===== src/rtl/apb_master_bridge_pkg.sv =====
// ----------------------------------------------------------------------------
// apb_master_bridge_pkg
// Shared definitions for the APB master bridge:
//   - FSM state encodings (2 bits, IDLE/SETUP/ACCESS/RESP)
//   - default bus widths and watchdog depth
//   - helper to size the watchdog counter
// ----------------------------------------------------------------------------
package apb_master_bridge_pkg;

    localparam int unsigned DEF_DATA_WIDTH     = 32;
    localparam int unsigned DEF_BUS_WIDTH      = 64;
    localparam int unsigned DEF_ADDR_WIDTH     = 32;
    localparam int unsigned DEF_TIMEOUT_CYCLES = 16;

    localparam logic [1:0] ST_IDLE   = 2'd0;
    localparam logic [1:0] ST_SETUP  = 2'd1;
    localparam logic [1:0] ST_ACCESS = 2'd2;
    localparam logic [1:0] ST_RESP   = 2'd3;

    // Counter must be able to hold the value TIMEOUT_CYCLES itself.
    function automatic int unsigned wd_width(input int unsigned timeout_cycles);
        return $clog2(timeout_cycles + 1);
    endfunction

endpackage


===== src/rtl/apb_master_bridge_watchdog.sv =====
// ----------------------------------------------------------------------------
// apb_watchdog_counter
// Counts ACCESS cycles spent waiting on the slave.
//   clk_i      in  clock
//   rst_ni     in  async active-low reset
//   clear_i    in  zero the count (held during SETUP)
//   enable_i   in  count this cycle (ACCESS)
//   expired_o  out current enabled cycle is the TIMEOUT_CYCLES-th one
// ----------------------------------------------------------------------------
module apb_watchdog_counter
    import apb_master_bridge_pkg::*;
#(
    parameter int unsigned TIMEOUT_CYCLES = DEF_TIMEOUT_CYCLES
) (
    input  logic clk_i,
    input  logic rst_ni,
    input  logic clear_i,
    input  logic enable_i,
    output logic expired_o
);

    localparam int unsigned W = wd_width(TIMEOUT_CYCLES);
    localparam logic [W-1:0] CNT_MAX  = W'(TIMEOUT_CYCLES);
    localparam logic [W-1:0] CNT_LAST = W'(TIMEOUT_CYCLES - 1);

    logic [W-1:0] cnt_q;

    always_ff @(posedge clk_i or negedge rst_ni) begin
        if (!rst_ni) begin
            cnt_q <= '0;
        end else if (clear_i) begin
            cnt_q <= '0;
        end else if (enable_i && (cnt_q != CNT_MAX)) begin
            cnt_q <= cnt_q + 1'b1;
        end
    end

    // Flag one cycle early so the FSM leaves ACCESS after exactly
    // TIMEOUT_CYCLES cycles without a pready.
    assign expired_o = enable_i && (cnt_q >= CNT_LAST);

endmodule


===== src/rtl/apb_master_bridge.sv =====
// ----------------------------------------------------------------------------
// apb_master_bridge
// Converts single host requests (valid/ready) into APB SETUP/ACCESS transfers
// and returns read data / error status on a held response channel. A watchdog
// aborts transfers whose slave never asserts pready. One transfer in flight.
// Ports:
//   clk_i, rst_ni                         clock, async active-low reset
//   req_valid_i/req_ready_o               host request handshake
//   req_write_i, req_addr_i,
//   req_wdata_i, req_strb_i               request payload
//   rsp_valid_o/rsp_ready_i               response handshake
//   rsp_rdata_o, rsp_err_o, rsp_timeout_o response payload
//   psel_o, penable_o, pwrite_o, paddr_o,
//   pwdata_o, pstrb_o                     APB request side
//   pready_i, pslverr_i, prdata_i         APB completion side
//   busy_o                                high whenever not IDLE
// All outputs are registered.
// ----------------------------------------------------------------------------
module apb_master_bridge
    import apb_master_bridge_pkg::*;
#(
    parameter int unsigned DATA_WIDTH     = DEF_DATA_WIDTH,
    parameter int unsigned BUS_WIDTH      = DEF_BUS_WIDTH,
    parameter int unsigned ADDR_WIDTH     = DEF_ADDR_WIDTH,
    parameter int unsigned TIMEOUT_CYCLES = DEF_TIMEOUT_CYCLES
) (
    input  logic                   clk_i,
    input  logic                   rst_ni,
    input  logic                   req_valid_i,
    output logic                   req_ready_o,
    input  logic                   req_write_i,
    input  logic [ADDR_WIDTH-1:0]  req_addr_i,
    input  logic [BUS_WIDTH-1:0]   req_wdata_i,
    input  logic [BUS_WIDTH/8-1:0] req_strb_i,
    output logic                   rsp_valid_o,
    input  logic                   rsp_ready_i,
    output logic [BUS_WIDTH-1:0]   rsp_rdata_o,
    output logic                   rsp_err_o,
    output logic                   rsp_timeout_o,
    output logic                   psel_o,
    output logic                   penable_o,
    output logic                   pwrite_o,
    output logic [ADDR_WIDTH-1:0]  paddr_o,
    output logic [BUS_WIDTH-1:0]   pwdata_o,
    output logic [BUS_WIDTH/8-1:0] pstrb_o,
    input  logic                   pready_i,
    input  logic                   pslverr_i,
    input  logic [BUS_WIDTH-1:0]   prdata_i,
    output logic                   busy_o
);

    // Elaboration-time sanity on the parameter set.
    if ((BUS_WIDTH % DATA_WIDTH) != 0 || TIMEOUT_CYCLES < 2) begin : g_param_check
        $error("apb_master_bridge: illegal parameter combination");
    end

    logic [1:0] state_q;
    logic       wd_clear;
    logic       wd_en;
    logic       wd_expired;

    assign wd_clear = (state_q == ST_SETUP);
    assign wd_en    = (state_q == ST_ACCESS);

    apb_watchdog_counter #(
        .TIMEOUT_CYCLES (TIMEOUT_CYCLES)
    ) u_watchdog (
        .clk_i     (clk_i),
        .rst_ni    (rst_ni),
        .clear_i   (wd_clear),
        .enable_i  (wd_en),
        .expired_o (wd_expired)
    );

    always_ff @(posedge clk_i or negedge rst_ni) begin
        if (!rst_ni) begin
            state_q       <= ST_IDLE;
            req_ready_o   <= 1'b1;
            rsp_valid_o   <= 1'b0;
            rsp_rdata_o   <= '0;
            rsp_err_o     <= 1'b0;
            rsp_timeout_o <= 1'b0;
            psel_o        <= 1'b0;
            penable_o     <= 1'b0;
            pwrite_o      <= 1'b0;
            paddr_o       <= '0;
            pwdata_o      <= '0;
            pstrb_o       <= '0;
            busy_o        <= 1'b0;
        end else begin
            case (state_q)
                ST_IDLE: begin
                    if (req_valid_i) begin
                        // Reads never carry strobes or write data on the bus.
                        paddr_o     <= req_addr_i;
                        pwrite_o    <= req_write_i;
                        pwdata_o    <= req_write_i ? req_wdata_i : '0;
                        pstrb_o     <= req_write_i ? req_strb_i  : '0;
                        psel_o      <= 1'b1;
                        penable_o   <= 1'b0;
                        req_ready_o <= 1'b0;
                        busy_o      <= 1'b1;
                        state_q     <= ST_SETUP;
                    end
                end
                ST_SETUP: begin
                    penable_o <= 1'b1;
                    state_q   <= ST_ACCESS;
                end
                ST_ACCESS: begin
                    if (pready_i) begin
                        psel_o      <= 1'b0;
                        penable_o   <= 1'b0;
                        rsp_valid_o <= 1'b1;
                        rsp_err_o   <= pslverr_i;
                        rsp_rdata_o <= (pwrite_o || pslverr_i) ? '0 : prdata_i;
                        state_q     <= ST_RESP;
                    end else if (wd_expired) begin
                        psel_o        <= 1'b0;
                        penable_o     <= 1'b0;
                        rsp_valid_o   <= 1'b1;
                        rsp_err_o     <= 1'b1;
                        rsp_timeout_o <= 1'b1;
                        rsp_rdata_o   <= '0;
                        state_q       <= ST_RESP;
                    end
                end
                default: begin
                    if (rsp_ready_i) begin
                        rsp_valid_o   <= 1'b0;
                        rsp_err_o     <= 1'b0;
                        rsp_timeout_o <= 1'b0;
                        rsp_rdata_o   <= '0;
                        req_ready_o   <= 1'b1;
                        busy_o        <= 1'b0;
                        state_q       <= ST_IDLE;
                    end
                end
            endcase
        end
    end

endmodule


===== config.mk =====
export PLATFORM = asap7
export DESIGN_NAME = apb_master_bridge
export DESIGN_NICKNAME = d
export VERILOG_FILES = /design/src/rtl/apb_master_bridge_pkg.sv /design/src/rtl/apb_master_bridge_watchdog.sv /design/src/rtl/apb_master_bridge.sv
export SDC_FILE = /design/constraint.sdc
export NUM_CORES = 1
export LEC_CHECK = 0
export BUFFER_PORTS_ARGS = -buffer_cell BUFx2_ASAP7_75t_R
export CAP_MARGIN = 20
export CORE_MARGIN = 2
export CORE_UTILIZATION = 30
export CORNER = WC
export CTS_CLUSTER_DIAMETER = 40
export DETAILED_ROUTE_END_ITERATION = 16
export GPL_ROUTABILITY_DRIVEN = 0
export SYNTH_ARGS = -nofsm -noshare
export SYNTH_HDL_FRONTEND = slang
export SYNTH_SLANG_ARGS = --single-unit

===== constraint.sdc =====
# times in ps, capacitances in fF
create_clock -name clk_i -period 391 [get_ports clk_i]
set_input_delay 19.55 -clock clk_i [delete_from_list [all_inputs] [get_ports clk_i]]
set_output_delay 19.55 -clock clk_i [all_outputs]
set_load 3 [all_outputs]

===== asap7_excerpts/config.mk =====
# Excerpt of asap7/config.mk
# The design's config.mk overrides what is set with ?=.
export DONT_USE_CELLS          = *x1p*_ASAP7* *xp*_ASAP7*
export DONT_USE_CELLS          += SDF* ICG*
export PLACE_DENSITY ?= 0.60
export MIN_ROUTING_LAYER       ?= M2
export MIN_CLK_ROUTING_LAYER   ?= M4
export MAX_ROUTING_LAYER       ?= M7

===== asap7_excerpts/tech.lef =====
# Excerpt of asap7/lef/asap7_tech_1x_201209.lef
LAYER M1
  TYPE ROUTING ;
  DIRECTION VERTICAL ;
  PITCH 0.036 ;
  WIDTH 0.018 ;
END M1
LAYER M2
  TYPE ROUTING ;
  DIRECTION HORIZONTAL ;
  WIDTH 0.018 ;
  PITCH 0.045 0.036 ;
END M2
LAYER M3
  TYPE ROUTING ;
  DIRECTION VERTICAL ;
  PITCH 0.036 ;
  WIDTH 0.018 ;
END M3
LAYER M4
  TYPE ROUTING ;
  DIRECTION HORIZONTAL ;
  PITCH 0.048 ;
  WIDTH 0.024 ;
END M4
LAYER M5
  TYPE ROUTING ;
  DIRECTION VERTICAL ;
  PITCH 0.048 ;
  WIDTH 0.024 ;
END M5
LAYER M6
  TYPE ROUTING ;
  DIRECTION HORIZONTAL ;
  PITCH 0.064 ;
  WIDTH 0.032 ;
END M6
LAYER M7
  TYPE ROUTING ;
  DIRECTION VERTICAL ;
  PITCH 0.064 ;
  WIDTH 0.032 ;
  TYPE ROUTING ;
  DIRECTION VERTICAL ;
END M7
# Excerpt of asap7/lef/asap7sc7p5t_28_R_1x_220121a.lef
SITE asap7sc7p5t
  CLASS CORE ;
  SIZE 0.054 BY 0.270 ;
END asap7sc7p5t

===== asap7_excerpts/setRC.tcl =====
# Excerpt of asap7/setRC.tcl
# Resistance in kohm and capacitance in fF, per um of wire. Final timing uses extracted values instead.
set_layer_rc -layer M2 -resistance 4.62311E-02 -capacitance 1.84542E-01
set_layer_rc -layer M3 -resistance 3.63251E-02 -capacitance 1.53955E-01
set_layer_rc -layer M4 -resistance 2.03083E-02 -capacitance 1.89434E-01
set_layer_rc -layer M5 -resistance 1.93005E-02 -capacitance 1.71593E-01
set_layer_rc -layer M6 -resistance 1.18619E-02 -capacitance 1.76146E-01
set_layer_rc -layer M7 -resistance 1.25311E-02 -capacitance 1.47030E-01
set_wire_rc -signal -resistance 3.23151E-02 -capacitance 1.73323E-01
set_wire_rc -clock -resistance 5.13971E-02 -capacitance 1.44549E-01

===== asap7_excerpts/cells.lib =====
/* Parts of the Liberty data used for synthesis and timing (excerpt, values as in the source).
   Cells: for some kinds of gate, the type with the most total area after synthesis of run 1. It
   also covers part of the worst setup path after synthesis of run 1. Delay tables are given for
   some arcs of that path. All files have the units and conditions of the first. Everything else is
   left out. */
/* asap7/lib/NLDM/asap7sc7p5t_AO_RVT_SS_nldm_211120.lib.gz */
library (asap7sc7p5t_AO_RVT_SS_nldm_211120) {
  delay_model : table_lookup;
  capacitive_load_unit (1,ff);
  leakage_power_unit : "1pW";
  time_unit : "1ps";
  voltage_unit : "1V";
  input_threshold_pct_fall : 50;
  input_threshold_pct_rise : 50;
  nom_temperature : 100;
  nom_voltage : 0.63;
  output_threshold_pct_fall : 50;
  output_threshold_pct_rise : 50;
  slew_lower_threshold_pct_fall : 10;
  slew_lower_threshold_pct_rise : 10;
  slew_upper_threshold_pct_fall : 90;
  slew_upper_threshold_pct_rise : 90;
  operating_conditions (PVT_0P63V_100C) {
    process : 1;
    temperature : 100;
    voltage : 0.63;
  }
  cell (AO21x1_ASAP7_75t_R) {
    area : 0.08748;
    leakage_power () {
      value : 1595.57;
    }
    pin (Y) {
      direction : output;
      function : "(A1 * A2) + (B)";
    }
    pin (A1) {
      direction : input;
      capacitance : 0.514506;
      rise_capacitance : 0.514506;
      fall_capacitance : 0.50706;
    }
    pin (A2) {
      direction : input;
      capacitance : 0.528252;
      rise_capacitance : 0.528014;
      fall_capacitance : 0.528252;
    }
    pin (B) {
      direction : input;
      capacitance : 0.529141;
      rise_capacitance : 0.525341;
      fall_capacitance : 0.529141;
    }
  }
}
/* asap7/lib/NLDM/asap7sc7p5t_INVBUF_RVT_SS_nldm_220122.lib.gz */
library (asap7sc7p5t_INVBUF_RVT_SS_nldm_211120) {
  lu_table_template (delay_template_7x7_x1) {
    variable_1 : input_net_transition;
    variable_2 : total_output_net_capacitance;
  }
  cell (BUFx3_ASAP7_75t_R) {
    area : 0.08748;
    pin (Y) {
      direction : output;
      function : "A";
      timing () {
        related_pin : "A";
        timing_sense : positive_unate;
        timing_type : combinational;
        cell_fall (delay_template_7x7_x1) {
          index_1 ("5, 10, 20, 40, 80, 160, 320");
          index_2 ("1.44, 2.88, 5.76, 11.52, 23.04, 46.08, 92.16");
          values ( \
            "24.8193, 28.1881, 33.8516, 43.8214, 62.7618, 100.097, 174.548", \
            "26.432, 29.8185, 35.4588, 45.4512, 64.3912, 101.754, 176.216", \
            "30.0864, 33.4763, 39.1304, 49.1311, 68.0859, 105.434, 179.877", \
            "37.0392, 40.4033, 46.0787, 56.0753, 74.8951, 112.239, 186.67", \
            "47.6339, 51.3206, 57.2445, 67.4644, 86.3942, 123.388, 197.774", \
            "61.529, 65.5229, 72.0153, 82.5057, 101.724, 138.992, 212.794", \
            "79.2514, 83.8899, 91.0093, 102.165, 121.673, 158.937, 233.361" \
          );
        }
      }
    }
    pin (A) {
      direction : input;
      capacitance : 0.587707;
      rise_capacitance : 0.587656;
      fall_capacitance : 0.587707;
    }
  }
  cell (INVx1_ASAP7_75t_R) {
    area : 0.04374;
    leakage_power () {
      value : 707.158;
    }
    pin (Y) {
      direction : output;
      function : "!A";
    }
    pin (A) {
      direction : input;
      capacitance : 0.578766;
      rise_capacitance : 0.578766;
      fall_capacitance : 0.578112;
    }
  }
}
/* asap7/lib/NLDM/asap7sc7p5t_SEQ_RVT_SS_nldm_220123.lib */
library (asap7sc7p5t_SEQ_RVT_SS_nldm_220123) {
  lu_table_template (delay_template_7x7) {
    variable_1 : input_net_transition;
    variable_2 : total_output_net_capacitance;
  }
  cell (DFFASRHQNx1_ASAP7_75t_R) {
    area : 0.37908;
    leakage_power () {
      value : 4004.39;
    }
    pin (QN) {
      direction : output;
      function : "IQN";
      timing () {
        related_pin : "CLK";
        timing_sense : non_unate;
        timing_type : rising_edge;
        cell_fall (delay_template_7x7) {
          index_1 ("5, 10, 20, 40, 80, 160, 320");
          index_2 ("0.72, 1.44, 2.88, 5.76, 11.52, 23.04, 46.08");
          values ( \
            "80.3453, 89.6984, 103.894, 124.444, 157.11, 215.258, 327.35", \
            "82.1774, 91.5516, 105.75, 126.286, 158.988, 217.08, 329.112", \
            "85.879, 95.2297, 109.433, 129.978, 162.66, 220.817, 332.963", \
            "92.7843, 102.134, 116.347, 136.878, 169.595, 227.733, 339.94", \
            "103.8, 113.186, 127.4, 147.952, 180.674, 238.76, 350.848", \
            "119.48, 128.851, 143.06, 163.615, 196.357, 254.443, 366.515", \
            "141.763, 151.05, 165.217, 185.76, 218.484, 276.574, 388.898" \
          );
        }
      }
    }
    pin (CLK) {
      direction : input;
      capacitance : 0.433982;
      rise_capacitance : 0.433982;
      fall_capacitance : 0.433396;
    }
    pin (D) {
      direction : input;
      capacitance : 0.527811;
      rise_capacitance : 0.527811;
      fall_capacitance : 0.521693;
    }
    pin (RESETN) {
      direction : input;
      capacitance : 0.704025;
      rise_capacitance : 0.704025;
      fall_capacitance : 0.701066;
    }
    pin (SETN) {
      direction : input;
      capacitance : 1.02641;
      rise_capacitance : 1.02641;
      fall_capacitance : 1.0259;
    }
    ff (IQN,IQNN) {
      clear : "!SETN";
      clocked_on : "CLK";
      next_state : "!D";
      preset : "!RESETN";
    }
  }
}
/* asap7/lib/NLDM/asap7sc7p5t_SIMPLE_RVT_SS_nldm_211120.lib.gz */
library (asap7sc7p5t_SIMPLE_RVT_SS_nldm_211120) {
  lu_table_template (delay_template_7x7_x1) {
    variable_1 : input_net_transition;
    variable_2 : total_output_net_capacitance;
  }
  cell (OR3x1_ASAP7_75t_R) {
    area : 0.08748;
    pin (Y) {
      direction : output;
      function : "(A) + (B) + (C)";
      timing () {
        related_pin : "B";
        timing_sense : positive_unate;
        timing_type : combinational;
        cell_fall (delay_template_7x7_x1) {
          index_1 ("5, 10, 20, 40, 80, 160, 320");
          index_2 ("0.72, 1.44, 2.88, 5.76, 11.52, 23.04, 46.08");
          values ( \
            "42.4077, 47.9222, 56.9502, 72.4398, 101.04, 156.972, 268.35", \
            "43.5176, 49.032, 58.0555, 73.559, 102.169, 158.074, 269.471", \
            "45.6194, 51.1394, 60.1678, 75.676, 104.29, 160.214, 271.598", \
            "49.9718, 55.5064, 64.4964, 80.0209, 108.62, 164.55, 275.939", \
            "57.4705, 63.2275, 72.5394, 88.192, 116.881, 172.776, 284.184", \
            "68.266, 74.3146, 83.9435, 100.062, 129.31, 185.488, 296.961", \
            "84.5039, 91.0734, 101.278, 117.925, 147.395, 203.894, 316.015" \
          );
        }
      }
    }
    pin (A) {
      direction : input;
      capacitance : 0.549179;
      rise_capacitance : 0.549179;
      fall_capacitance : 0.548439;
    }
    pin (B) {
      direction : input;
      capacitance : 0.510903;
      rise_capacitance : 0.504309;
      fall_capacitance : 0.510903;
    }
    pin (C) {
      direction : input;
      capacitance : 0.511424;
      rise_capacitance : 0.50249;
      fall_capacitance : 0.511424;
    }
  }
}

# --- Word level (Yosys, flattened, before mapping) ---
# Cells that the tools add are included.
op_classes:
  add_sub_neg: 1
  n_lt_le_gt_ge: 1
  eq_ne: 7
  mux: 31
  n_bitwise: 2
  reduce_logical: 19
op_table:
  columns: ["cell", "n"]
  rows:
  - ["64-bit two-way mux", 5]
  - ["64-bit case mux with 2 select lines", 1]
  - ["3-bit AND reduction", 5]
  - ["1-bit case mux with 2 select lines", 6]
  - ["1-bit two-way mux", 10]
  - ["5-bit two-way mux", 2]
  - ["2-bit two-way mux", 4]
  - ["8-bit two-way mux", 1]
  - ["2-bit nonzero test", 4]
  - ["2-bit != test (second input constant)", 3]
  - ["2-bit case mux with 3 select lines", 1]
  - ["5-bit by 1-bit adder with 5-bit output (second input constant)", 1]
  - ["5-bit by 4-bit greater-or-equal comparator with 1-bit output (second input constant)", 1]
  - ["5-bit != test (second input constant)", 1]
  - ["4-bit AND reduction", 1]
  - ["4-bit nonzero test", 1]
  - ["2-bit OR reduction", 2]
  - ["3-bit != test (second input constant)", 1]
  - ["1-bit case mux with 3 select lines", 1]
  - ["3-bit nonzero test", 1]
  - ["2-bit by 1-bit equality test with 1-bit output (second input constant)", 1]
  - ["2-bit equality test (second input constant)", 1]
  - ["1-bit logical AND", 2]
  - ["2-bit logical NOT", 1]
  - ["other kinds (3)", 4]
totals:
  regBits: 183
  inputBits: 175
  elab_cells: 75

# --- Depth between registers and ports, before layout ---
# Gate-level depths: netlist of run 1.
logic_depth:
  depth_word: 5
  mapped_depth: 7
  ltp_nobuf: 4

# --- By module ---
# From an unflattened synthesis of run 1, not the netlist that was laid out.
unflattened:
  cells_unflattened: 744
  hier_area_um2: 115.546
modules_own_cells:
  columns: ["mod", "instances", "cells_each", "area_each_um2"]
  rows:
  - ["apb_master_bridge", 1, 712, 110.895]
  - ["apb_watchdog_counter", 1, 32, 4.651]

# --- Least setup slack after synthesis of run 1 ---
# OpenSTA, ideal clock, no wires.
synth_path:
  path_kind: "reg2reg"
  startpoint: "reg u_watchdog.cnt_q[2]"
  endpoint: "reg rsp_rdata_o[10]"
  t_arrival_ps: 416.2
  t_required_ps: 379.0
  setup_slack_ps: -37.2
  path_stages_with_launch: 7
  period_less_slack_ps: 428.2
  cell_sequence: "DFFASRHQNx1 -> OR4x1 -> AND5x1 -> OR3x1 -> BUFx3 -> BUFx6f -> AO22x2"
synth_between:
  elab_chain_cells: 4
synth_lines:
  columns: ["item", "line_no", "source"]
  rows:
  - ["start, declared", "apb_master_bridge_watchdog.sv:26", "logic [W-1:0] cnt_q;"]
  - ["start signal, assigned", "apb_master_bridge_watchdog.sv:34", "cnt_q <= cnt_q + 1'b1;"]
  - ["5-bit by 4-bit greater-or-equal comparator with 1-bit output", "apb_master_bridge_watchdog.sv:40", "assign expired_o = enable_i && (cnt_q >= CNT_LAST);"]
  - ["1-bit logical AND", "apb_master_bridge_watchdog.sv:40", null]
  - ["3-bit != test (no line)", null, null]
  - ["3-bit AND reduction (no line)", null, null]
  - ["end signal, assigned", "apb_master_bridge.sv:116", "rsp_rdata_o <= (pwrite_o || pslverr_i) ? '0 : prdata_i;"]
  - ["end, declared", "apb_master_bridge.sv:37", "output logic [BUS_WIDTH-1:0] rsp_rdata_o,"]
# No other way between the ends.
# A chain may end at the register's enable or synchronous reset.

# --- Worst setup path after layout of run 1 ---
layout_path:
  startpoint: "reg u_watchdog.cnt_q[3]"
  endpoint: "reg rsp_rdata_o[60]"
# Same word-level chain as after synthesis.

# --- Use of the excerpt's cells after synthesis of run 1 ---
synth_cell_usage:
  columns: ["lib_cell", "n", "total_area_um2"]
  rows:
  - ["DFFASRHQNx1", 183, 69.372]
  - ["AO21x1", 111, 9.710]
  - ["INVx1", 183, 8.004]
  - ["BUFx3", 2, 0.175]
  - ["OR3x1", 2, 0.175]
  - ["other types (24)", 258, 26.229]
  - ["total", 739, 113.666]

# --- Worst setup path after synthesis of run 1, arc by arc ---
# OpenSTA, ideal clock, no wires.
synth_launch:
  path_kind: "reg2reg"
  launch_clock_arrival_ps: 0.0
synth_arcs:
  columns: ["lib_cell", "arc", "edge_in_out", "input_slew_ps", "fanout", "load_cap_fF", "arc_delay_ps"]
  rows:
  - ["DFFASRHQNx1", "CLK to QN", "rise to fall", 0.0, 5, 3.30, 105.1]
  - ["OR4x1", "C to Y", "fall to fall", 64.1, 4, 2.41, 79.2]
  - ["AND5x1", "E to Y", "fall to fall", 40.3, 4, 3.07, 58.6]
  - ["OR3x1", "B to Y", "fall to fall", 37.1, 3, 1.60, 55.9]
  - ["BUFx3", "A to Y", "fall to fall", 27.7, 10, 6.90, 43.8]
  - ["BUFx6f", "A to Y", "fall to fall", 30.2, 10, 5.17, 35.0]
  - ["AO22x2", "A2 to Y", "fall to fall", 16.4, 1, 0.52, 38.6]
synth_capture:
  t_arrival_ps: 416.2
  t_required_ps: 379.0
  setup_slack_ps: -37.2

==> results of run 1 <==
## state kept, by name, summed over array words and instances, names as in the netlist
register,flops
pwdata_o,64
rsp_rdata_o,64
paddr_o,32
pstrb_o,8
u_watchdog.cnt_q,5
state_q,2
busy_o,1
penable_o,1
psel_o,1
pwrite_o,1
req_ready_o,1
rsp_err_o,1
rsp_timeout_o,1
rsp_valid_o,1
## cell families (layout without fill, tap and decap cells)
logic type	count (synthesis)	after routing	synth area share (%)
AO/OA/AOI/OAI	191	191	18.1
XOR/XNOR	2	2	0.282
buffers and inverters	233	1189	10.5
flip-flops	183	183	61.0
other	1	183	0.0385
AND/OR/NAND/NOR	129	129	10.0
## cell type report
cell class	instances	area (um2)
Clock inverter	8	0.729
Tap cell	142	4.14
Timing Repair Buffer	973	72.2
Tie cell	183	8.00
Fill cell	1633	172
Sequential cell	183	69.4
Inverter	184	8.08
Multi-Input combinational cell	322	32.5
Clock buffer	24	4.55
## placed cells by master (no fill, tap or decap)
cell type / synthesis / routed
AND2x2: 35 / 35
AND3x1: 74 / 73
AND3x2: 0 / 1
AND4x1: 2 / 2
AND5x2: 0 / 1
AO21x1: 111 / 111
AO22x1: 25 / 25
AO22x2: 40 / 40
AO32x1: 2 / 2
AOI211x1: 1 / 1
AOI21x1: 2 / 2
AOI22x1: 1 / 1
BUFx10: 0 / 20
BUFx2: 43 / 953
BUFx3: 2 / 7
BUFx4: 0 / 1
BUFx5: 0 / 2
BUFx6f: 4 / 7
BUFx8: 0 / 7
DFFASRHQNx1: 183 / 183
INVx1: 183 / 183
INVx3: 0 / 3
INVx4: 0 / 3
INVx5: 0 / 2
INVx6: 0 / 1
NAND2x1: 5 / 5
NOR2x1: 3 / 3
OA211x2: 1 / 1
OA21x2: 5 / 5
OAI21x1: 3 / 3
OR2x2: 5 / 5
OR3x1: 2 / 2
OR4x1: 1 / 1
OR5x1: 1 / 1
TIEHIx1: 1 / 183
XNOR2x2: 1 / 1
XOR2x2: 1 / 1
## path summary, 6_finish.rpt
check | from | cells after the start | endpoint
max | u_watchdog.cnt_q[3]$_DFFE_PN0P_ | 5 | rsp_rdata_o[60]$_DFFE_PN0P_
min | req_valid_i | 6 | penable_o$_DFFE_PN0P_
max reg2reg | u_watchdog.cnt_q[3]$_DFFE_PN0P_ | 5 | rsp_rdata_o[60]$_DFFE_PN0P_
min reg2reg | req_ready_o$_DFFE_PN1P_ | 1 | req_ready_o$_DFFE_PN1P_
max in group asynchronous | rst_ni | 6 | req_ready_o$_DFFE_PN1P_
min in group asynchronous | rst_ni | 6 | paddr_o[27]$_DFFE_PN0P_
## synth_stat cells, drive strengths merged (2+ instances only)
master	instances
AND2	35
AND3	74
AND4	2
AO21	111
AO22	65
AO32	2
AOI21	2
BUF	49
DFFASRHQN	183
INV	184
NAND2	5
NOR2	3
OA21	5
OAI21	3
OR2	5
OR3	2
## repair_timing
action | CTS | global route
hold endpoints to repair | 253 | 171
endpoints found under the setup margin | 3 | 111
hold buffers | 287 | 305
## metal layers
layer  routed length, um  part of all wire [%]  vias to the layer above
M1                     -                     -                     4412
M2                  1400                    33                     6338
M3                  1890                    45                     1135
M4                   704                    17                      201
M5                   223                   5.3                        4
M6                     0                     0                        2
M7                     0                     0                        -
## power breakdown
part	internal, mW	total (mW)	switching (mW)	leakage, nW
combinational	0.418	0.941	0.522	1660
sequential	0.599	0.654	0.0549	377
clock	0.195	0.359	0.164	104
## worst max-delay path: stages, from the launching register on
cell         delay, ps
DFFASRHQNx1         97
OR4x1               72
AND5x2              41
OR3x1               54
BUFx10              51
AO22x1              50
## stage by stage
step | util (%) | hold WS (ps) | total power, mW | setup TNS [ps] | setup WS [ps]
after floorplan | - | -23.3 | 1.23 | -771 | -19.3
after global placement | 40.6 | 54.0 | 1.50 | 0 | 5.96
after detailed placement | 40.6 | 54.1 | 1.50 | 0 | 4.35
after CTS | 47.7 | -63.0 | 1.91 | 0 | 2.03
after global routing | 53.7 | 7.05 | 2.02 | -148 | -11.8
final | 53.7 | 16.3 | 1.95 | -0.779 | -0.475
==> results.sh, run 1 <==
export IMPL_drive_gt1_share_pct=58.4
export IMPL_synth_warnings=1
export IMPL_synth_distinct_cells=29
export IMPL_ys_seq_area_share_pct=61.0
export IMPL_wire_per_inst_um=2.09
export IMPL_use_m2_pct=16.5
export IMPL_worst_setup_path_end_kind="flip-flop"
export IMPL_nNetsFinal=2039
export IMPL_core_area_um2=372
export IMPL_antenna_cells=0
export IMPL_slew_viol_final=0
export IMPL_die_x_um=23.5
export IMPL_total_leakage_power_nw=2150
export IMPL_htreeDepth=4
export IMPL_p_per_area_mw_per_mm2=9790
export IMPL_r2r_setup_slack_ps=-0.5
export IMPL_grt_pass1_wl_mm=5.43
export IMPL_synthTopCellsByArea="DFFASRHQNx1, AO21x1, INVx1"
export IMPL_drt_iter0_drc=287
export IMPL_synth_top_area_share_pct=61.0
export IMPL_cp_max_fo=40
export IMPL_max_slew_worst_pin_slew_ps=180
export IMPL_yosysTopAreaCell="DFFASRHQNx1"
export IMPL_syn_inst=739
export IMPL_crit_type="flip-flop to flip-flop"
export IMPL_grt_ovfl_total=0
export IMPL_placed_cell_area_um2=151
export IMPL_portBuffers=350
export IMPL_wirelength_mm=4.23
export IMPL_finalCritPeriodShare_pct=100
export IMPL_final_setup_viol_count=2
export IMPL_finalHoldViolations=0
export IMPL_num_vias=12100
export IMPL_use_m3_pct=13.7
export IMPL_path_clk_slew_ps=25
export IMPL_worst_slack_ps=-0.475
export IMPL_dieHeight_um=23.5
export IMPL_hp_class="input port to flip-flop"
export IMPL_grt_pass1_vias=9525
export IMPL_antenna_left=0
export IMPL_fmaxAchievable_mhz=2550
export IMPL_required_ps=505
export IMPL_dieArea_um2=551
export IMPL_synth_seq_cells=183
export IMPL_grt_max_degree=78
export IMPL_avgSynthCellArea_um2=0.154
export IMPL_clk_insertion_delay_late_ps=127
export IMPL_syn_cell_area_um2=114
export IMPL_maxSlewHeadroom_pct=43.7
export IMPL_final_cells=2019
export IMPL_busiest_layer="M2"
export IMPL_dp_hpwl_mm=2.53
export IMPL_synth_ff_type="DFFASRHQNx1"
export IMPL_clock_sinks=183
export IMPL_start_util_pct=30.6
export IMPL_via_per_inst=5.99
export IMPL_async_flop_share_pct=100
export IMPL_clockRootBuffer="BUFx4"
export IMPL_rows=71
export IMPL_drc=0
export IMPL_fin_crit_ps=391
export IMPL_syn_to_final_growth_pct=75.6
export IMPL_fin_area_um2=200
export IMPL_crit_arrival_ps=506
export IMPL_status="complete, but fails checks"
export IMPL_dr_pass1_iters=4
export IMPL_cts_buffers=17
export IMPL_crit_path_start_kind="flip-flop"
export IMPL_gr_usage_all_layers_pct=7.73
export IMPL_cts_buffer_depth=2
export IMPL_vdd_ir_drop_max_uv=3110
export IMPL_clock_skew_ps=8.23
export IMPL_rsz0062_at_grt="yes"
export IMPL_cap_violations=0
export IMPL_grtUsagem4_pct=5.45
export IMPL_cts_tree="done"
export IMPL_violations="setup timing"
export IMPL_num_io_pins=351
export IMPL_post_cts_setup_buffers=0
export IMPL_dp_cells=1395
Power figures use the tool's default switching activity.
==> run 2, diff against run 1 <==
- CTS_BUF_LIST: default -> BUFx8_ASAP7_75t_R
==> run 2 against run 1 <==
Effect of this change:
- the run now ends clean
- sequential power about the same
- critical path type unchanged
- clock power decreased by 14%
- power decreased by 4.9%
- combinational power decreased by 4.6%
- die area unchanged
- via count decreased by 11%
- largest power group unchanged
- setup slack improved by 6.1 ps
- clock skew decreased by 1.8 ps
- non-clock buffer count decreased by 225
- hold slack got worse by 10 ps
- cell area decreased by 8.5%
- global-route usage about the same
==> results.sh, run 2 (same netlist as run 1, synthesis figures left out) <==
export IMPL_m2Wirelength_mm=1.30
export IMPL_final_common_cell="BUFx2"
export IMPL_die_x_um=23.5
export IMPL_drt_iter0_drc=251
export IMPL_required_ps=474
export IMPL_status="finished, final reports clean"
export IMPL_hp_class="input port to flip-flop"
export IMPL_dr_wl_m3_mm=1.58
export IMPL_antenna_cells=0
export IMPL_total_leakage_power_nw=1910
export IMPL_wire_per_inst_um=2.06
export IMPL_path_clk_slew_ps=27
export IMPL_crit_type="flip-flop to flip-flop"
export IMPL_clk_insertion_delay_late_ps=93
export IMPL_finalHoldViolations=0
export IMPL_drive_gt1_share_pct=52.8
export IMPL_final_cell_mix="BUFx2, INVx1, DFFASRHQNx1, TIEHIx1, AO21x1"
export IMPL_final_setup_viol_count=0
export IMPL_regArea_um2=69.4
export IMPL_dp_hpwl_mm=2.53
export IMPL_slew_viol_final=0
export IMPL_dieHeight_um=23.5
export IMPL_post_cts_setup_buffers=0
export IMPL_rows=71
export IMPL_nNetsFinal=1814
export IMPL_finalCritPeriodShare_pct=98.6
export IMPL_core_area_um2=372
export IMPL_crit_arrival_ps=468
export IMPL_top_regs="pwdata_o x64, rsp_rdata_o x64, paddr_o x32"
export IMPL_cap_violations=0
export IMPL_dr_pass1_iters=4
export IMPL_slowest_stage="DFFASRHQNx1"
export IMPL_drc=0
export IMPL_antenna_left=0
export IMPL_fill_cells=1799
export IMPL_num_io_pins=351
export IMPL_cts_tree="done"
export IMPL_wl_m4_um=617
export IMPL_portBuffers=350
export IMPL_grt_pass1_wl_mm=5.43
export IMPL_clockRootBuffer="BUFx8"
export IMPL_crit_path_start_kind="flip-flop"
export IMPL_cts_buffer_depth=2
export IMPL_grt_pass1_vias=9533
export IMPL_cts_buffers=17
export IMPL_gr_usage_all_layers_pct=7.72
export IMPL_clock_skew_ps=6.46
export IMPL_worst_slack_ps=5.61
export IMPL_finish_utilization_pct=49.1
export IMPL_fmaxAchievable_mhz=2590
export IMPL_num_vias=10800
export IMPL_cp_max_fo=40
export IMPL_p_per_area_mw_per_mm2=10200
export IMPL_rsz0062_at_grt="yes"
export IMPL_vdd_ir_drop_max_uv=2790
export IMPL_clock_sinks=183
export IMPL_cp_cell_sequence="OR4x1 -> AND5x2 -> OR3x1 -> BUFx10 -> AO22x1"
export IMPL_dieArea_um2=551
export IMPL_start_util_pct=30.6
export IMPL_grt_ovfl_total=0
export IMPL_syn_to_final_growth_pct=60.6
export IMPL_dp_slack_ps=4.35
export IMPL_worst_setup_path_end_kind="flip-flop"
export IMPL_wirelength_mm=3.69
export IMPL_fin_crit_ps=385
export IMPL_via_per_inst=6.01
export IMPL_maxSlewHeadroom_pct=47.5
export IMPL_multi_input_area_um2=32.5
export IMPL_top_layer="M5"
export IMPL_max_slew_worst_pin_slew_ps=168
export IMPL_htreeDepth=4
export IMPL_grt_max_degree=77
export IMPL_slowest_delay_ps=96
## run 2: cell types whose count changed in the layout (fill, tap and decap cells not counted), moves of 2 or more
cell / delta
BUFx2: -225
BUFx10: -18
BUFx8: +17
AO22x1: -2
AO22x2: +2
BUFx3: -2
INVx2: +2
## run 2: final cells by class
type / count / area share [%]
clock buffer: 21 / 2.01
sequential: 183 / 38.0
tap: 142 / 2.27
timing repair buffer: 748 / 30.6
tie: 183 / 4.39
multi-input combinational: 322 / 17.8
inverter: 184 / 4.43
clock inverter: 11 / 0.487
## run 2: per-layer routing
metal	global-route usage, %	up-vias
M7	0	-
M6	0	0
M5	2.66	0
M4	5.36	193
M3	13.7	859
M2	16.6	5763
M1	-	3962
## run 2: final timing paths
| kind | start | end | slack [ps] | cells past startpoint |
|---|---|---|---|---|
| max | u_watchdog.cnt_q[0]$_DFFE_PN0P_ | rsp_rdata_o[57]$_DFFE_PN0P_ | 6 | 5 |
| min | req_addr_i[26] | paddr_o[26]$_DFFE_PN0P_ | 6 | 4 |
| max reg2reg | u_watchdog.cnt_q[0]$_DFFE_PN0P_ | rsp_rdata_o[57]$_DFFE_PN0P_ | 6 | 5 |
| min reg2reg | req_ready_o$_DFFE_PN1P_ | req_ready_o$_DFFE_PN1P_ | 86 | 1 |
| max in group asynchronous | rst_ni | rsp_rdata_o[35]$_DFFE_PN0P_ | 269 | 5 |
| min in group asynchronous | rst_ni | req_ready_o$_DFFE_PN1P_ | 19 | 5 |
## run 2: worst max-delay path, delay by kind of cell (launching register included)
family                 cells  cell delay [ps]
and+or+nand+nor            3              167
AOI/OAI and AO/OA          1               51
DFF                        1               96
buffers and inverters      1               51
## run 2: power by group
part | internal [mW] | leakage [nW] | switching (mW)
combinational | 0.394 | 1450 | 0.503
sequential | 0.598 | 377 | 0.0529
clock | 0.152 | 83.1 | 0.157
total | 1.14 | 1910 | 0.712
## run 2: repair_timing
item | in CTS | in global routing
hold buffers | 287 | 80
hold endpoints to repair | 249 | 55
endpoints found under the setup margin | 0 | 117
## run 2: per-stage QoR
step / TNS (ps) / hold slack [ps] / instance area, um2 / total power, mW / instances
3_5_place_dp: 0 / 54.1 / 151 / 1.50 / 1395
3_3_place_gp: 0 / 54.0 / 151 / 1.50 / 1395
2_1_floorplan: -771 / -23.3 / 122 / 1.23 / 921
5_1_grt: -2.80 / -0.0551 / 182 / 1.93 / 1794
4_1_cts: 0 / -27.9 / 176 / 1.86 / 1714
6_report: 0 / 6.07 / 182 / 1.86 / 1794
==> run 3, diff against run 2 <==
- CORE_UTILIZATION: 30 -> 40
- PLACE_DENSITY: default -> 0.71
==> run 3 against run 2 <==
Effect of this change:
- wire length up 4.8%
- critical path type unchanged
- first-iteration DRC count is 11% higher
- hold slack worse by 3.5 ps
- die area down 21%
- combinational power is 2% higher
==> results.sh, run 3 (same netlist as run 1, synthesis figures left out) <==
export IMPL_status="finished, final reports clean"
export IMPL_finalCritPeriodShare_pct=98.2
export IMPL_slew_viol_final=0
export IMPL_fmaxAchievable_mhz=2600
export IMPL_antenna_cells=0
export IMPL_worst_slack_ps=7.06
export IMPL_final_cell_mix="BUFx2, INVx1, DFFASRHQNx1, TIEHIx1, AO21x1"
export IMPL_crit_type="flip-flop to flip-flop"
export IMPL_dp_hpwl_mm=2.60
export IMPL_die_x_um=20.9
export IMPL_maxSlewHeadroom_pct=54.2
export IMPL_dp_slack_ps=9.44
export IMPL_p_per_area_mw_per_mm2=10300
export IMPL_drc=0
export IMPL_dr_pass1_iters=4
export IMPL_wire_per_inst_um=2.21
export IMPL_grt_pass1_wl_mm=5.55
export IMPL_hold_end="pwdata_o[16]$_DFFE_PN0P_"
export IMPL_syn_to_final_growth_pct=59.2
export IMPL_final_cells=1747
export IMPL_crit_path_start_kind="flip-flop"
export IMPL_dieHeight_um=20.9
export IMPL_vdd_ir_drop_max_uv=4150
export IMPL_top_regs="pwdata_o x64, rsp_rdata_o x64, paddr_o x32"
export IMPL_cp_max_fo=9
export IMPL_max_slew_worst_pin_slew_ps=147
export IMPL_nNetsFinal=1787
export IMPL_fin_crit_ps=384
export IMPL_portBuffers=350
export IMPL_drt_iter0_drc=279
export IMPL_num_io_pins=351
export IMPL_via_per_inst=6.30
export IMPL_wirelength_mm=3.86
export IMPL_hold_depth=4
export IMPL_hp_start="req_wdata_i[16]"
export IMPL_post_cts_setup_buffers=0
export IMPL_htreeDepth=4
export IMPL_r2r_end="rsp_rdata_o[23]$_DFFE_PN0P_"
export IMPL_clockRootBuffer="BUFx8"
export IMPL_rsz0062_at_grt="no"
export IMPL_clk_insertion_delay_late_ps=92
export IMPL_start_util_pct=41.1
export IMPL_drive_gt1_share_pct=51.8
export IMPL_reg2regPathDepth=5
export IMPL_fin_tns_setup_ps=0
export IMPL_rows=61
export IMPL_clock_skew_ps=6.28
export IMPL_required_ps=475
export IMPL_core_area_um2=277
export IMPL_cap_violations=0
export IMPL_cts_buffers=17
export IMPL_gr_usage_all_layers_pct=10.0
export IMPL_grt_ovfl_total=0
export IMPL_grt_pass1_vias=9784
export IMPL_finalHoldViolations=0
export IMPL_final_setup_viol_count=0
export IMPL_antenna_left=0
export IMPL_dp_cells=1388
export IMPL_total_leakage_power_nw=1890
export IMPL_power_mw=1.87
export IMPL_fin_area_um2=181
export IMPL_r2r_start="u_watchdog.cnt_q[3]$_DFFE_PN0P_"
export IMPL_crit_arrival_ps=468
export IMPL_clock_sinks=183
export IMPL_final_common_cell="BUFx2"
export IMPL_grt_max_degree=61
export IMPL_cts_buffer_depth=2
export IMPL_fill_cells=1241
export IMPL_path_clk_slew_ps=30
export IMPL_r2r_setup_slack_ps=7
export IMPL_num_vias=11000
export IMPL_placed_cell_area_um2=151
export IMPL_cts_tree="done"
export IMPL_worst_setup_path_end_kind="flip-flop"
export IMPL_hp_class="input port to flip-flop"
export IMPL_dieArea_um2=435
==> run 3: cell count changes in the layout (fill, tap and decap cells not counted), moves of 2 or more <==
cell,previous run,this run
BUFx10,2,0
BUFx3,5,7
BUFx8,24,19
AO22x1,23,25
BUFx2,728,695
AO22x2,42,40
CKINVDCx5p33,0,4
BUFx6f,7,13
==> run 3: worst max-delay path by stage <==
stage	slack, ps	depth (start not counted)	from	end
floorplan	-19	6	u_watchdog.cnt_q[2]$_DFFE_PN0P_	rsp_rdata_o[10]$_DFFE_PN0P_
global placement	18	5	state_q[1]$_DFFE_PN0P_	rsp_rdata_o[0]$_DFFE_PN0P_
detailed placement	9	5	state_q[1]$_DFFE_PN0P_	rsp_rdata_o[60]$_DFFE_PN0P_
CTS	4	5	u_watchdog.cnt_q[3]$_DFFE_PN0P_	rsp_rdata_o[60]$_DFFE_PN0P_
global route	0.1	5	u_watchdog.cnt_q[1]$_DFFE_PN0P_	rsp_rdata_o[39]$_DFFE_PN0P_
finish	7	5	u_watchdog.cnt_q[3]$_DFFE_PN0P_	rsp_rdata_o[23]$_DFFE_PN0P_
==> run 3: timing repair <==
| item | 4_1_cts | 5_1_grt |
|---|---|---|
| hold endpoints to repair | 233 | 38 |
| setup endpoints to repair | 0 | 35 |
| hold buffers | 285 | 42 |
==> run 3: metal layers <==
layer  global-route usage (%)  part of all wire (%)  vias to the layer above  wire [um]
M7                          0                     0                        -          0
M6                          0                     0                        0          0
M5                       2.83                   4.6                        0        178
M4                       7.04                    21                      171        806
M3                       18.5                    44                     1184       1700
M2                       21.4                    31                     5751       1180
M1                          -                     -                     3908          -
==> run 3: where the power goes <==
| group | internal (mW) | switching, mW |
|---|---|---|
| Combinational | 0.397 | 0.515 |
| Clock | 0.133 | 0.173 |
| Sequential | 0.598 | 0.0527 |
| Total | 1.13 | 0.741 |
==> run 3: metrics by stage <==
step	util, %	hold slack, ps
detailed placement	54.7	48.7
global placement	54.7	48.7
global route	65.4	-1.13
floorplan	-	-23.3
CTS	64.3	-25.5
finish	65.4	2.58
==> run 3: critical path, cell delays in order (launching register included) <==
cell	delay (ps)
DFFASRHQNx1	98
OR4x1	72
AND5x2	41
OR3x2	64
BUFx2	53
AO22x2	46
==> run 3: area by class of cell <==
class / count / area, um2 / area share (%)
Clock buffer: 17 / 2.97 / 1.64
Clock inverter: 15 / 2.49 / 1.38
Inverter: 184 / 8.08 / 4.46
Multi-Input combinational cell: 322 / 32.5 / 18.0
Sequential cell: 183 / 69.4 / 38.3
Tap cell: 122 / 3.56 / 1.97
Tie cell: 183 / 8.00 / 4.42
Timing Repair Buffer: 721 / 54.0 / 29.8
